==> src/rtl/ibex_lsu_resp_unit.sv <==
// ibex_lsu_resp_unit
// Data-side load/store unit feeding the writeback stage. Accepts one access at a time, issues it on
// a req/gnt/rvalid data bus, splits misaligned accesses into two word transactions and returns
// aligned, extended load data with a one-cycle response strobe.
//
// Ports
//   clk_i, rst_i                    clock, synchronous active-high reset
//   lsu_req_i / lsu_ready_o         request handshake from ID/EX (accept = req & ready)
//   lsu_we_i, lsu_type_i,           store flag, size (00 word, 01 half, 1x byte), sign extension,
//   lsu_sign_ext_i, lsu_addr_i,     byte address and LSB-aligned store data
//   lsu_wdata_i
//   data_req_o .. data_wdata_o      bus request side (held stable until data_gnt_i)
//   data_gnt_i, data_rvalid_i,      bus grant and response side
//   data_rdata_i, data_err_i
//   rf_wdata_lsu_o, rf_we_lsu_o     load result for the register file
//   lsu_resp_valid_o, lsu_resp_err_o final response pulse and its error flag

module ibex_lsu_resp_unit #(
    parameter bit MisalignedSupport = 1'b1
) (
    input  logic        clk_i,
    input  logic        rst_i,
    input  logic        lsu_req_i,
    output logic        lsu_ready_o,
    input  logic        lsu_we_i,
    input  logic [1:0]  lsu_type_i,
    input  logic        lsu_sign_ext_i,
    input  logic [31:0] lsu_addr_i,
    input  logic [31:0] lsu_wdata_i,
    output logic        data_req_o,
    input  logic        data_gnt_i,
    output logic [31:0] data_addr_o,
    output logic        data_we_o,
    output logic [3:0]  data_be_o,
    output logic [31:0] data_wdata_o,
    input  logic        data_rvalid_i,
    input  logic [31:0] data_rdata_i,
    input  logic        data_err_i,
    output logic [31:0] rf_wdata_lsu_o,
    output logic        rf_we_lsu_o,
    output logic        lsu_resp_valid_o,
    output logic        lsu_resp_err_o
);

    typedef enum logic [2:0] {
        StIdle,
        StGnt1,
        StResp1,
        StGnt2,
        StResp2,
        StMisErr
    } state_t;

    state_t      state;
    logic [1:0]  offset;
    logic [1:0]  acc_type;
    logic        acc_we;
    logic        acc_sext;
    logic        split;
    logic [29:0] word_addr;
    logic [31:0] wdata_rot;
    logic [31:0] rdata1;

    // Request-side decode, only meaningful in the accept cycle
    logic [1:0]  req_type;
    logic        req_mis;
    logic [31:0] req_wdata_rot;

    // Type 11 behaves as byte
    assign req_type = (lsu_type_i == 2'b11) ? 2'b10 : lsu_type_i;

    always_comb begin
        req_mis = 1'b0;
        case (req_type)
            2'b00:   req_mis = (lsu_addr_i[1:0] != 2'b00);
            2'b01:   req_mis = (lsu_addr_i[1:0] == 2'b11);
            default: req_mis = 1'b0;
        endcase
    end

    always_comb begin
        req_wdata_rot = lsu_wdata_i;
        case (lsu_addr_i[1:0])
            2'd0:    req_wdata_rot = lsu_wdata_i;
            2'd1:    req_wdata_rot = {lsu_wdata_i[23:0], lsu_wdata_i[31:24]};
            2'd2:    req_wdata_rot = {lsu_wdata_i[15:0], lsu_wdata_i[31:16]};
            default: req_wdata_rot = {lsu_wdata_i[7:0], lsu_wdata_i[31:8]};
        endcase
    end

    always_ff @(posedge clk_i) begin
        if (rst_i) begin
            state     <= StIdle;
            offset    <= 2'b00;
            acc_type  <= 2'b00;
            acc_we    <= 1'b0;
            acc_sext  <= 1'b0;
            split     <= 1'b0;
            word_addr <= 30'h0;
            wdata_rot <= 32'h0;
            rdata1    <= 32'h0;
        end else begin
            case (state)
                StIdle: begin
                    if (lsu_req_i) begin
                        offset    <= lsu_addr_i[1:0];
                        acc_type  <= req_type;
                        acc_we    <= lsu_we_i;
                        acc_sext  <= lsu_sign_ext_i;
                        split     <= req_mis;
                        word_addr <= lsu_addr_i[31:2];
                        wdata_rot <= req_wdata_rot;
                        // Without split support a misaligned access never reaches the bus
                        state     <= (req_mis && !MisalignedSupport) ? StMisErr : StGnt1;
                    end
                end
                StGnt1: begin
                    if (data_gnt_i) state <= StResp1;
                end
                StResp1: begin
                    if (data_rvalid_i) begin
                        if (split && !data_err_i) begin
                            rdata1 <= data_rdata_i;
                            state  <= StGnt2;
                        end else begin
                            state <= StIdle;
                        end
                    end
                end
                StGnt2: begin
                    if (data_gnt_i) state <= StResp2;
                end
                StResp2: begin
                    if (data_rvalid_i) state <= StIdle;
                end
                StMisErr: state <= StIdle;
                default:  state <= StIdle;
            endcase
        end
    end

    // Bus request side
    logic       in_req;
    logic       part2;
    logic [3:0] be_part1;
    logic [3:0] be_part2;

    assign in_req = (state == StGnt1) || (state == StGnt2);
    assign part2  = (state == StGnt2);

    always_comb begin
        be_part1 = 4'b0000;
        case (acc_type)
            2'b00:   be_part1 = 4'b1111 << offset;
            2'b01:   be_part1 = (offset == 2'd3) ? 4'b1000 : (4'b0011 << offset);
            default: be_part1 = 4'b0001 << offset;
        endcase
    end

    // Part 2 only exists for split word (offset 1..3) or half at offset 3
    assign be_part2 = (acc_type == 2'b00) ? (4'b1111 >> (3'd4 - {1'b0, offset})) : 4'b0001;

    assign lsu_ready_o  = (state == StIdle);
    assign data_req_o   = in_req;
    assign data_addr_o  = in_req ? {(part2 ? word_addr + 30'd1 : word_addr), 2'b00} : 32'h0;
    assign data_we_o    = in_req & acc_we;
    assign data_be_o    = in_req ? (part2 ? be_part2 : be_part1) : 4'b0000;
    assign data_wdata_o = in_req ? wdata_rot : 32'h0;

    // Response side
    logic        final_rvalid;
    logic [4:0]  sh_lo;
    logic [5:0]  sh_hi;
    logic [31:0] raw;
    logic [31:0] ext;

    assign final_rvalid = data_rvalid_i &
                          (((state == StResp1) & (~split | data_err_i)) | (state == StResp2));
    assign sh_lo = {offset, 3'b000};
    assign sh_hi = 6'd32 - {1'b0, offset, 3'b000};

    always_comb begin
        raw = 32'h0;
        if (state == StResp2) begin
            if (acc_type == 2'b00) begin
                raw = (data_rdata_i << sh_hi) | (rdata1 >> sh_lo);
            end else begin
                raw = {16'h0, data_rdata_i[7:0], rdata1[31:24]};
            end
        end else begin
            raw = data_rdata_i >> sh_lo;
        end
    end

    always_comb begin
        ext = raw;
        case (acc_type)
            2'b00:   ext = raw;
            2'b01:   ext = {{16{acc_sext & raw[15]}}, raw[15:0]};
            default: ext = {{24{acc_sext & raw[7]}}, raw[7:0]};
        endcase
    end

    assign lsu_resp_valid_o = final_rvalid | (state == StMisErr);
    assign lsu_resp_err_o   = (final_rvalid & data_err_i) | (state == StMisErr);
    assign rf_we_lsu_o      = lsu_resp_valid_o & ~acc_we & ~lsu_resp_err_o;
    assign rf_wdata_lsu_o   = rf_we_lsu_o ? ext : 32'h0;

endmodule

==> config.mk <==
export PLATFORM = asap7
export DESIGN_NAME = ibex_lsu_resp_unit
export DESIGN_NICKNAME = d
export VERILOG_FILES = /design/src/rtl/ibex_lsu_resp_unit.sv
export SDC_FILE = /design/constraint.sdc
export NUM_CORES = 1
export LEC_CHECK = 0
export BUFFER_PORTS_ARGS = -buffer_cell BUFx2_ASAP7_75t_R
export CAP_MARGIN = 20
export CORE_MARGIN = 1.2
export CORE_UTILIZATION = 51
export CORNER = TC
export DETAILED_ROUTE_END_ITERATION = 6
export GPL_ROUTABILITY_DRIVEN = 1
export GPL_TIMING_DRIVEN = 0
export PLACE_DENSITY = 0.8
export RECOVER_POWER = 50
export SYNTH_ARGS = -nofsm -noshare
export SYNTH_HDL_FRONTEND = slang
export SYNTH_SLANG_ARGS = --single-unit
==> constraint.sdc <==
# times in ps, capacitances in fF
create_clock -name clk_i -period 310 [get_ports clk_i]
set_input_delay 15.5 -clock clk_i [delete_from_list [all_inputs] [get_ports clk_i]]
set_output_delay 15.5 -clock clk_i [all_outputs]
set_load 5 [all_outputs]
==> Word-level counts from Yosys, hierarchy flattened <==
Cells that the tools add are included.
{ "word_totals": {"wordCells": 85, "out_inout_bits": 106, "mem_bits_ro": 0, "mem_count": 0, "reg_bits": 104, "ram_bits": 0, "in_bits": 106, "latch_bits": 0} }
{ "op_classes": {"n_div": 0, "n_shift": 7, "n_mux": 22, "bitwise_logic": 16, "addsub": 3, "reduce_logical": 11, "n_mul": 0, "n_lt_le_gt_ge": 0, "eq_ne": 17} }
{ "op_table": {"columns": ["op", "count"], "rows": [
  ["32-bit two-way mux", 5],
  ["32-bit one-hot mux with 3 select lines", 1],
  ["32-bit one-hot mux with 2 select lines", 1],
  ["32-bit by 5-bit >> shifter with 32-bit output", 2],
  ["32-bit bitwise OR", 1],
  ["32-bit by 6-bit << shifter with 32-bit output", 1],
  ["30-bit by 1-bit adder with 30-bit output, second input constant", 1],
  ["30-bit two-way mux", 1],
  ["4-bit two-way mux", 4],
  ["3-bit two-way mux", 5],
  ["3-bit one-hot mux with 5 select lines", 1],
  ["2-bit != test, second input constant", 5],
  ["1-bit bitwise AND", 8],
  ["2-bit == test, second input constant", 4],
  ["4-bit one-hot mux with 2 select lines", 1],
  ["2-bit by 1-bit == test with 1-bit output, second input constant", 3],
  ["3-bit by 2-bit == test with 1-bit output, second input constant", 2],
  ["3-bit == test, second input constant", 2],
  ["2-bit logical NOT", 3],
  ["6-bit by 5-bit subtractor with 6-bit output, first input constant", 1],
  ["5-bit AND reduction", 1],
  ["2-bit two-way mux", 2],
  ["1-bit bitwise OR", 4],
  ["1-bit by 2-bit << shifter with 4-bit output, first input constant", 1],
  ["other kinds (14)", 16]
]} }

==> Logic depth before layout (Yosys ltp) <==
Gate-level depths: netlist (run 1).
{ "logic_depth": {"word_depth": 10, "ltp_mapped": 9, "ltp_nobuf": 6} }

==> Least setup slack after synthesis (run 1) <==
Ideal clock, no wire load.
{ "synth_timing": {"path_kind": "flip-flop to output port", "from": "reg state[0]", "to": "out data_addr_o[22]", "path_stages_with_launch": 9, "slack_ps": -28.2, "t_arrival_ps": 322.7, "required_ps": 294.5, "path_buffers": 2, "path_cell_list": "DFFHQNx1 -> BUFx4f -> OR4x1 -> OR4x1 -> BUFx3 -> OR3x1 -> OR5x1 -> XOR2x2 -> AND2x2"} }
{ "synth_via": {"elab_chain_len": 3, "elab_cells_between_ends": 5, "cone_classes": "eq/ne (2); mux (2); reduce/logical (1)"} }
{ "synth_lines": {"columns": ["item", "line", "text"], "rows": [
  ["from (decl)", "54", "state_t state;"],
  ["from (signal assigned)", "93", "state <= StIdle;"],
  ["from (signal assigned)", "114", "state <= (req_mis && !MisalignedSupport) ? StMisErr : StGnt1;"],
  ["from (signal assigned)", "118", "if (data_gnt_i) state <= StResp1;"],
  ["3-bit by 2-bit == test with 1-bit output or 3-bit by 1-bit == test with 1-bit output (tied branches)", "148, 149", null],
  ["30-bit two-way mux or 1-bit logical OR (tied branches)", "165, 148", null],
  ["32-bit two-way mux *", "165", "assign data_addr_o = in_req ? {(part2 ? word_addr + 30'd1 : word_addr), 2'b00} : 32'h0;"],
  ["to (decl)", "32", "output logic [31:0] data_addr_o,"]
]} }
Mark *: on every way between the ends. The rest lies on a longest branch, timed or not.

==> Worst setup path in the final report (run 1) <==
{ "layout_timing": {"from": "reg state[0]", "to": "out data_addr_o[27]"} }
Same word-level chain as after synthesis.

==> results of run 1 <==
==> worst register-to-register path: stages (launching register included) <==
cell	delay (ps)
DFFHQNx1	66
BUFx6f	29
AND3x1	20
BUFx2	21
NAND2x1	47
BUFx2	63
BUFx2	51
AOI211x1	31
==> layout by cell type, fill, tap and decap left out, types with 22 or more instances in the layout <==
| cell | synthesis | layout |
|---|---|---|
| NOR2x1 | 52 | 48 |
| BUFx3 | 6 | 82 |
| OR3x1 | 22 | 22 |
| INVx1 | 76 | 69 |
| OA211x2 | 166 | 166 |
| NAND2x1 | 116 | 113 |
| AND2x2 | 63 | 39 |
| DFFHQNx1 | 104 | 104 |
| OA21x2 | 94 | 94 |
| AND3x1 | 26 | 25 |
| BUFx6f | 1 | 88 |
| AND2x4 | 4 | 29 |
| AOI211x1 | 33 | 33 |
| AO21x1 | 82 | 82 |
| BUFx2 | 93 | 325 |
| XOR2x2 | 22 | 22 |
==> cell families after synthesis <==
logic type                 after synthesis
AOI/OAI and AO/OA                      419
other                                    1
buffers and inverters                  178
xor gates and xnor gates                22
and+or+nand+nor                        325
adders and majority gates                2
DFF                                    104
==> final timing paths <==
check                     to  slack (ps)  cells after the start
max          data_addr_o[27]        -115                      7
min            word_addr[10]           1                      4
max reg2reg    wdata_rot[25]         -26                      7
min reg2reg    wdata_rot[16]          60                      1
==> state kept, by name, summed over array words and instances, names as in the netlist <==
name and count:
word_addr 30, offset 2, acc_sext 1, acc_we 1, state 3, acc_type 2
rdata1 32, wdata_rot 32, split 1
==> cell usage after synthesis, drive strengths merged <==
cell / n
AOI211: 33
MAJ: 2
BUF: 102
OR3: 22
NAND2: 116
OR5: 6
TIELO: 1
AO21: 83
OA21: 94
AND5: 2
XOR2: 22
INV: 76
AO22: 2
AO221: 21
OR2: 14
NOR2: 52
AND3: 27
DFFHQN: 104
AND2: 67
OA31: 2
AND4: 1
OAI21: 7
OR4: 16
OA211: 166
NOR3: 2
AOI21: 11
==> power breakdown <==
group	total (µW)	internal [µW]	switching (µW)
clock network	247	73.6	173
registers	589	516	73.0
logic	1310	670	643
total	2150	1260	889
==> area by class of cell <==
class,count,area (µm²),share of cell area (%)
flip-flops and latches,104,30.33,17.55
repair inverters,1,0.05832,0.03375
tie cells,2,0.08748,0.05063
multi-input cells,769,83.49,48.32
inverters,76,3.514,2.034
well taps,112,3.266,1.890
repair buffers,428,39.63,22.93
clock inverters,7,1.925,1.114
plain buffers,93,9.579,5.544
clock buffers,9,0.9185,0.5316
==> metrics by stage <==
| step | utilization, % | worst slack, ps | hold WS, ps | TNS, ps | cells |
|---|---|---|---|---|---|
| finish | 73.99 | -114.8 | 1.030 | -5888 | 1601 |
| detailed placement | 60.60 | -57.58 | 41.41 | -1982 | 1370 |
| CTS | 71.65 | -113.9 | 0.2163 | -5097 | 1575 |
| global placement | 60.60 | -56.76 | 41.49 | -1892 | 1370 |
| floorplan | - | -21.88 | 34.90 | -355.8 | 1052 |
| global route | 73.99 | -122.6 | -0.8873 | -6467 | 1601 |
==> what timing repair did <==
item                                    CTS  global route
cloned                                   10             4
endpoints found under the setup margin  111           109
setup buffers                            44            23
pin swaps                                62            52
gates resized for setup                 284           103
endpoints found under the hold margin    94             8
hold buffers                            138             8
==> layer usage <==
metal,share of wire (%),vias up,global-route usage (%),routed length [µm]
M6,0,0,0,0
M3,49,1320,29.88,2047
M7,0,-,0,0
M2,31,6556,32.10,1287
M5,4.7,2,3.806,200
M1,-,4617,-,-
M4,16,192,4.502,679
==> flow_summary_export.csv, run 1 <==
group,metric,value,unit
synth,synth_cells,1051,
drt,finalWirelength,4215,µm
clock_network,ctsLongestPathBuffers,2,
worst_setup_path,crit_family,"simple AND/OR/NAND/NOR gates",
power,leakagePower,0.1883,µW
worst_setup_path,crit_path_top_delay_cell,"DFFHQNx1",
synth,syn-cell-area,122.3,µm²
sta,min_period,424.8,ps
synth,synth_comb_area_leader,"compound AO/OA/AOI/OAI gates",
synth,synth-seq-cells,104,
sta,hold_viol_final,0,
status,violations,"negative setup slack",
drt,drc,0,
global_route,grt_max_degree,22,
sta,max_freq,2.354,GHz
synth,synthAdderAreaFrac,0.2145,%
synth,synth-xor-area-share,2.884,%
power,power_density,12440,nW/µm²
worst_setup_path,path_cells,"OR4x1 -> OR3x1 -> OR4x2 -> OR5x1 -> XOR2x2 -> AND2x4 -> BUFx6f",
global_route,grt_pass1_vias,11420,
floorplan,core_area,233.5,µm²
placement,gp_congestion,0.6142,
clock_network,htreeDepth,3,
global_route,grt_pass1_wl,6024,µm
worst_setup_path,worstReg2RegStart,"state[1]",
clock_network,clkTransAtPathRegs,42,ps
synth,synthDominantCellAreaShare,24.79,%
final_layout,diodes,0,
clock_network,cts_sinks,104,
sta,setup-violations-final,77,
run,maxCapViolations,0,
synth,synth_top_cell_by_area,"DFFHQNx1",
clock_network,numCtsBuffers,9,
drt,routed_wire_length_per_instance,2.633,µm
clock_network,cts_root_buf,"BUFx4",
global_route,grt_use_total,14.50,%
synth,seq_area_frac_synth,24.79,%
drt,via_per_inst,7.924,
final_layout,layout-drive-gt1-share,62.19,%
floorplan,die_w,17.89,µm
worst_setup_path,slowest_delay,67,ps
synth,synth_simple_gate_area_share,23.95,%
clock_network,cts_tree,"done",
sta,drv_slew,0,
floorplan,ioPinCount,212,
sta,fin_ws,-114.8,ps
sta,rsz0062_at_grt,"yes",
worst_hold_path,min_from,"lsu_addr_i[12]",
worst_setup_path,criticalPathCategory,"reg -> out",
sta,relSlewSlack,69.93,%
synth,syn_area_per_cell,0.1164,µm²
status,status,"complete, but fails checks",
sta,worst_slew_pin_slew,96.22,ps
worst_setup_path,arrival,409,ps
clock_network,clock_latency,72,ps
worst_setup_path,start_kind,"flop",
placement,io_buffers,206,
floorplan,die_area,320.0,µm²
power,total_power,2149,µW
worst_setup_path,worstPathRequired,295,ps
synth,synth_compound_area_share,39.13,%
worst_hold_path,hp-class,"in -> reg",
final_layout,fin_nets,1590,
drt,antenna_left,0,
global_route,gr-total-overflow,0,
power,vdd_drop_max,6.315,mV
placement,place_area,141.5,µm²
drt,drtIter0Drc,289,
floorplan,initial_core_util,52.39,%
worst_setup_path,startpoint,"state[0]",
synth,synth_area_leaders,"DFFHQNx1, OA211x2, NAND2x1",
placement,dp_hpwl,2775,µm
floorplan,rows,56,
drt,first_pass_iters,4,
worst_setup_path,critPathMaxFanout,8,
drt,vias,12687,
final_layout,final_area,172.8,µm²
final_layout,syn_to_final_growth,41.23,%
final_layout,fillerInstances,1027,
floorplan,die_y,17.89,µm
sta,skew,7.659,ps
worst_setup_path,cp.buffers_inverters,1,
sta,finalCritPeriodShare,137.0,%
synth,synth.distinct_cells,32,
synth,yosysWarnings,1,
worst_setup_path,critPathCaptureType,"output pin",
Note: power is estimated with default switching activity, not from simulation.
==> run 2, diff against run 1 <==
==> constraint.sdc (replaced) <==
# times in ps, capacitances in fF
create_clock -name clk_i -period 310 [get_ports clk_i]
set_input_delay 31 -clock clk_i [delete_from_list [all_inputs] [get_ports clk_i]]
set_output_delay 31 -clock clk_i [all_outputs]
set_load 5 [all_outputs]
==> run 2 against run 1 <==
Net effect:
- the flow still finishes with violations (negative setup slack)
- register-to-register slack barely moved
- largest cell class unchanged
- die area did not move
- maximum frequency is 3.1% lower
==> flow_summary_export.csv, run 2 (synthesized netlist as in run 1, its figures left out) <==
group,metric,value,unit
status,status,"complete, but fails checks",
status,violations,"negative setup slack",
clock_network,ctsLongestPathBuffers,2,
run,maxCapViolations,0,
power,vdd_drop_max,5.887,mV
final_layout,diodes,0,
clock_network,cts_sinks,104,
final_layout,mostFrequentLayoutCells,"BUFx2, OA211x2, BUFx6f, NAND2x1, DFFHQNx1",
drt,first_pass_iters,4,
final_layout,mostFrequentLayoutCell,"BUFx2",
floorplan,core_area,233.5,µm²
clock_network,htreeDepth,3,
sta,worst_slew_pin_slew,90.33,ps
placement,dp_hpwl,2777,µm
clock_network,cts_root_buf,"BUFx4",
worst_setup_path,cp.buffers_inverters,2,
sta,drv_slew,0,
worst_setup_path,critPathMaxFanout,4,
worst_setup_path,crit_top_cell,"OR4x1",
final_layout,syn_to_final_growth,42.66,%
sta,relSlewSlack,71.77,%
global_route,grt_max_degree,22,
sta,skew,7.267,ps
final_layout,register_area,30.33,µm²
global_route,grt_pass1_wl,5835,µm
final_layout,fin_nets,1542,
floorplan,ioPinCount,212,
worst_hold_path,hp-class,"in -> reg",
drt,vias,12486,
power,power_density,12960,nW/µm²
worst_setup_path,worstPathRequired,279,ps
floorplan,rows,56,
worst_setup_path,critPathCaptureType,"output pin",
floorplan,initial_core_util,52.39,%
final_layout,fillerInstances,1011,
global_route,gr-total-overflow,0,
worst_setup_path,start_kind,"flop",
final_layout,multi_input_area,84.51,µm²
worst_setup_path,criticalPathCategory,"reg -> out",
sta,setup-violations-final,147,
clock_network,clkTransAtPathRegs,43,ps
worst_setup_path,crit_family,"simple AND/OR/NAND/NOR gates",
floorplan,die_y,17.89,µm
worst_setup_path,path_cells,"OR4x1 -> OR4x1 -> BUFx6f -> OR4x1 -> OR3x1 -> XOR2x2 -> AND2x4 -> BUFx6f",
clock_network,cts_tree,"done",
final_layout,fin_util,74.74,%
floorplan,die_w,17.89,µm
drt,drc,0,
final_layout,layout-drive-gt1-share,62.53,%
clock_network,clock_latency,71,ps
worst_setup_path,slowest_delay,65,ps
worst_setup_path,arrival,407,ps
final_layout,top_regs,"rdata1 x32, wdata_rot x32, word_addr x30",
sta,min_period,438.4,ps
worst_setup_path,crit_path_top_delay_cell,"DFFHQNx1",
sta,hold_ws,1.251,ps
clock_network,numCtsBuffers,9,
sta,max_freq,2.281,GHz
sta,hold_viol_final,0,
drt,routed_wire_length_per_instance,2.668,µm
placement,io_buffers,206,
sta,finalCritPeriodShare,141.4,%
global_route,grt_use_total,14.06,%
floorplan,die_area,320.0,µm²
drt,antenna_left,0,
sta,rsz0062_at_grt,"yes",
global_route,grt_pass1_vias,10949,
placement,pre_cts_ws,-75.15,ps
sta,fin_ws,-128.4,ps
drt,drtIter0Drc,317,
drt,finalWirelength,4144,µm
drt,via_per_inst,8.040,
power,leakagePower,0.1987,µW
placement,gp_congestion,0.6100,
==> run 2: worst paths after layout <==
check,from,endpoint,slack (ps),cells after the start
worst max register to register,state[0],wdata_rot[29],-26,8
worst min register to register,wdata_rot[20],wdata_rot[20],59,1
worst max-delay path,word_addr[0],data_addr_o[31],-128,8
worst min-delay path,lsu_addr_i[17],word_addr[15],1,3
==> run 2: per-layer routing <==
| layer | vias up | GRT usage (%) | wire [µm] |
|---|---|---|---|
| M7 | - | 0 | 0 |
| M6 | 0 | 0 | 0 |
| M5 | 0 | 3.215 | 164 |
| M4 | 180 | 4.259 | 655 |
| M3 | 1271 | 28.89 | 2043 |
| M2 | 6515 | 31.76 | 1280 |
| M1 | 4520 | - | - |
==> run 2: per-stage QoR <==
step	instance area [µm²]	power [µW]	std cells	setup TNS, ps
floorplan	123.5	1431	1052	-787.9
finish	174.5	2262	1553	-7804
global placement	141.7	1610	1370	-2755
global route	174.5	2310	1553	-8928
CTS	166.7	2128	1514	-7322
detailed placement	141.7	1618	1370	-2772
==> run 2: layout make-up <==
class | instances | area share, %
timing repair buffer | 377 | 21.87
multi-input combinational | 768 | 48.42
buffer | 98 | 6.716
clock inverter | 6 | 0.9272
tie | 2 | 0.05012
inverter | 76 | 1.996
sequential | 104 | 17.38
clock buffer | 10 | 0.7769
tap | 112 | 1.871
==> run 2: power breakdown <==
| part | internal (µW) | total, µW | switching (µW) |
|---|---|---|---|
| clock | 103 | 274 | 171 |
| combinational | 730 | 1400 | 665 |
| sequential | 516 | 593 | 76.3 |
==> run 2: worst min-delay path: stages <==
cell,delay [ps]
BUFx2,15
BUFx2,18
OA211x2,30
==> run 2: timing repair <==
| action | 4_1_cts | 5_1_grt |
|---|---|---|
| pin swaps | 60 | 54 |
| setup buffers | 47 | 31 |
| cloned | 10 | 2 |
| endpoints found under the setup margin | 110 | 124 |
| endpoints found under the hold margin | 69 | 15 |
| resized for setup | 377 | 125 |
| hold buffers | 73 | 15 |
==> run 3, diff against run 2 <==
- CAP_MARGIN: 20 -> unset
- CORE_UTILIZATION: 51 -> 61
- PLACE_DENSITY: 0.8 -> 0.89
- SETUP_SLACK_MARGIN: unset -> 50.0
- clock period: 310 -> 510 ps (I/O delays scaled with it)
==> run 3 against run 2 <==
Net effect:
- hold slack gained 8.3 ps
- register-to-register slack better by 180 ps
- the flow now finishes without violations
- utilization up 1.1 points
- via count decreased by 8.8%
- highest routed layer unchanged
- global-route usage grew 0.47 points
- worst setup slack better by 180 ps
- combinational power is 54% lower
- clock-buffer cell count increased by 3
- power fell by 50%
- critical path depth increased by 2
- non-clock buffer count fell by 131
- final cell count decreased by 9.1%
==> flow_summary_export.csv, run 3 (synthesized netlist as in run 1, its figures left out) <==
group,metric,value,unit
worst_setup_path,criticalPathCategory,"reg -> out",
final_layout,register_area,30.33,µm²
global_route,grt_pass1_wl,5249,µm
drt,drtIter0Drc,349,
sta,worst_slew_pin_slew,82.77,ps
clock_network,cts_tree,"done",
floorplan,rows,51,
worst_setup_path,worstPathRequired,459,ps
placement,io_buffers,206,
sta,skew,4.680,ps
sta,rsz0062_at_grt,"yes",
floorplan,initial_core_util,63.04,%
sta,min_period,461.7,ps
final_layout,mostFrequentLayoutCell,"BUFx2",
floorplan,die_y,16.56,µm
placement,dp_hpwl,2684,µm
final_layout,top_regs,"rdata1 x32, wdata_rot x32, word_addr x30",
power,leakagePower,0.1442,µW
power,power_density,7719,nW/µm²
global_route,grt_use_total,14.52,%
final_layout,fin_nets,1411,
sta,drv_slew,0,
clock_network,ctsLongestPathBuffers,2,
clock_network,cts_root_buf,"BUFx4",
final_layout,multi_input_area,81.49,µm²
sta,finalCritPeriodShare,90.52,%
drt,drc,0,
sta,fin_setup_tns,0,ps
floorplan,die_w,16.56,µm
global_route,gr-total-overflow,0,
drt,finalWirelength,3506,µm
worst_setup_path,critPathMaxFanout,6,
final_layout,syn_to_final_growth,20.37,%
status,status,"finished clean",
power,vdd_drop_max,2.680,mV
final_layout,diodes,0,
floorplan,core_area,194.1,µm²
global_route,grt_max_degree,17,
clock_network,clkTransAtPathRegs,32,ps
sta,setup-violations-final,0,
sta,relSlewSlack,74.13,%
sta,max_freq,2.166,GHz
floorplan,ioPinCount,212,
sta,hold_ws,9.513,ps
placement,gp_congestion,0.6357,
final_layout,layout-drive-gt1-share,55.80,%
drt,via_per_inst,8.068,
clock_network,htreeDepth,3,
worst_setup_path,start_kind,"flop",
run,maxCapViolations,0,
clock_network,clock_latency,68,ps
worst_setup_path,critPathCaptureType,"output pin",
drt,routed_wire_length_per_instance,2.483,µm
drt,first_pass_iters,4,
final_layout,mostFrequentLayoutCells,"BUFx2, OA211x2, NAND2x1, DFFHQNx1, OA21x2",
floorplan,die_area,274.3,µm²
global_route,grt_pass1_vias,10087,
clock_network,numCtsBuffers,9,
clock_network,cts_sinks,104,
worst_setup_path,arrival,411,ps
drt,vias,11392,
sta,hold_viol_final,0,
worst_hold_path,hp-class,"in -> reg",
drt,antenna_left,0,
final_layout,fillerInstances,973,
## run 3: cell types whose count changed in the layout (fill, tap and decap cells not counted), sizes merged
cell     delta
CKINVDC     -4
BUF       -128
INV         +1
## run 3: per-layer routing
metal | vias up | track usage [%] | wire length (µm)
M1 | 4258 | - | -
M2 | 5879 | 32.30 | 1126
M3 | 1094 | 29.19 | 1684
M4 | 161 | 4.414 | 543
M5 | 0 | 4.612 | 151
M6 | 0 | 0 | 0
M7 | - | 0 | 0
## run 3: final timing paths
path,end,cells past startpoint,slack [ps],startpoint
setup reg to reg,wdata_rot[22],9,159,state[0]
hold reg to reg,wdata_rot[23],1,60,wdata_rot[23]
hold / removal,word_addr[8],2,10,lsu_addr_i[10]
setup / recovery,rf_wdata_lsu_o[28],10,48,state[0]
## run 3: layout make-up
class / instances / area share (%)
Clock buffer: 13 / 0.9406
Clock inverter: 3 / 0.1980
Timing Repair Buffer: 242 / 13.09
Sequential cell: 104 / 20.59
Tap cell: 102 / 2.020
Multi-Input combinational cell: 768 / 55.34
Inverter: 76 / 2.267
Tie cell: 2 / 0.05941
Buffer: 102 / 5.495
## run 3: power breakdown
part           internal [µW]  switching [µW]  total (µW)
clock                   51.1            83.4         135
combinational            302             341         643
sequential               314            45.1         360
total                    667             469        1140
## run 3: per-stage QoR
stage | instance area [µm²] | setup WS [ps] | utilization (%) | total power [µW] | std cells
2_1_floorplan | 122.4 | 136.3 | - | 860.0 | 1052
3_3_place_gp | 140.4 | 101.6 | 72.33 | 966.8 | 1360
3_5_place_dp | 140.4 | 98.83 | 72.33 | 972.3 | 1360
4_1_cts | 144.8 | 48.25 | 74.60 | 1110 | 1392
5_1_grt | 147.3 | 39.79 | 75.88 | 1167 | 1412
6_report | 147.3 | 48.35 | 75.88 | 1137 | 1412
## run 3: worst max-delay path: stages, from the launching register on
cell and delay (ps):
DFFHQNx1 54, BUFx2 27, INVx1 23, OR3x1 42
BUFx3 24, AO221x1 30, OA211x2 36, AO21x2 34
BUFx6f 23, OA31x2 25, BUFx4f 22
## run 3: repair_timing
item | 4_1_cts | 5_1_grt
setup buffers | 16 | 18
hold buffers | 0 | 1
gates resized for setup | 50 | 26
hold endpoints to repair | 0 | 2
cloned | 0 | 1
pin swaps | 15 | 18
setup endpoints to repair | 36 | 40
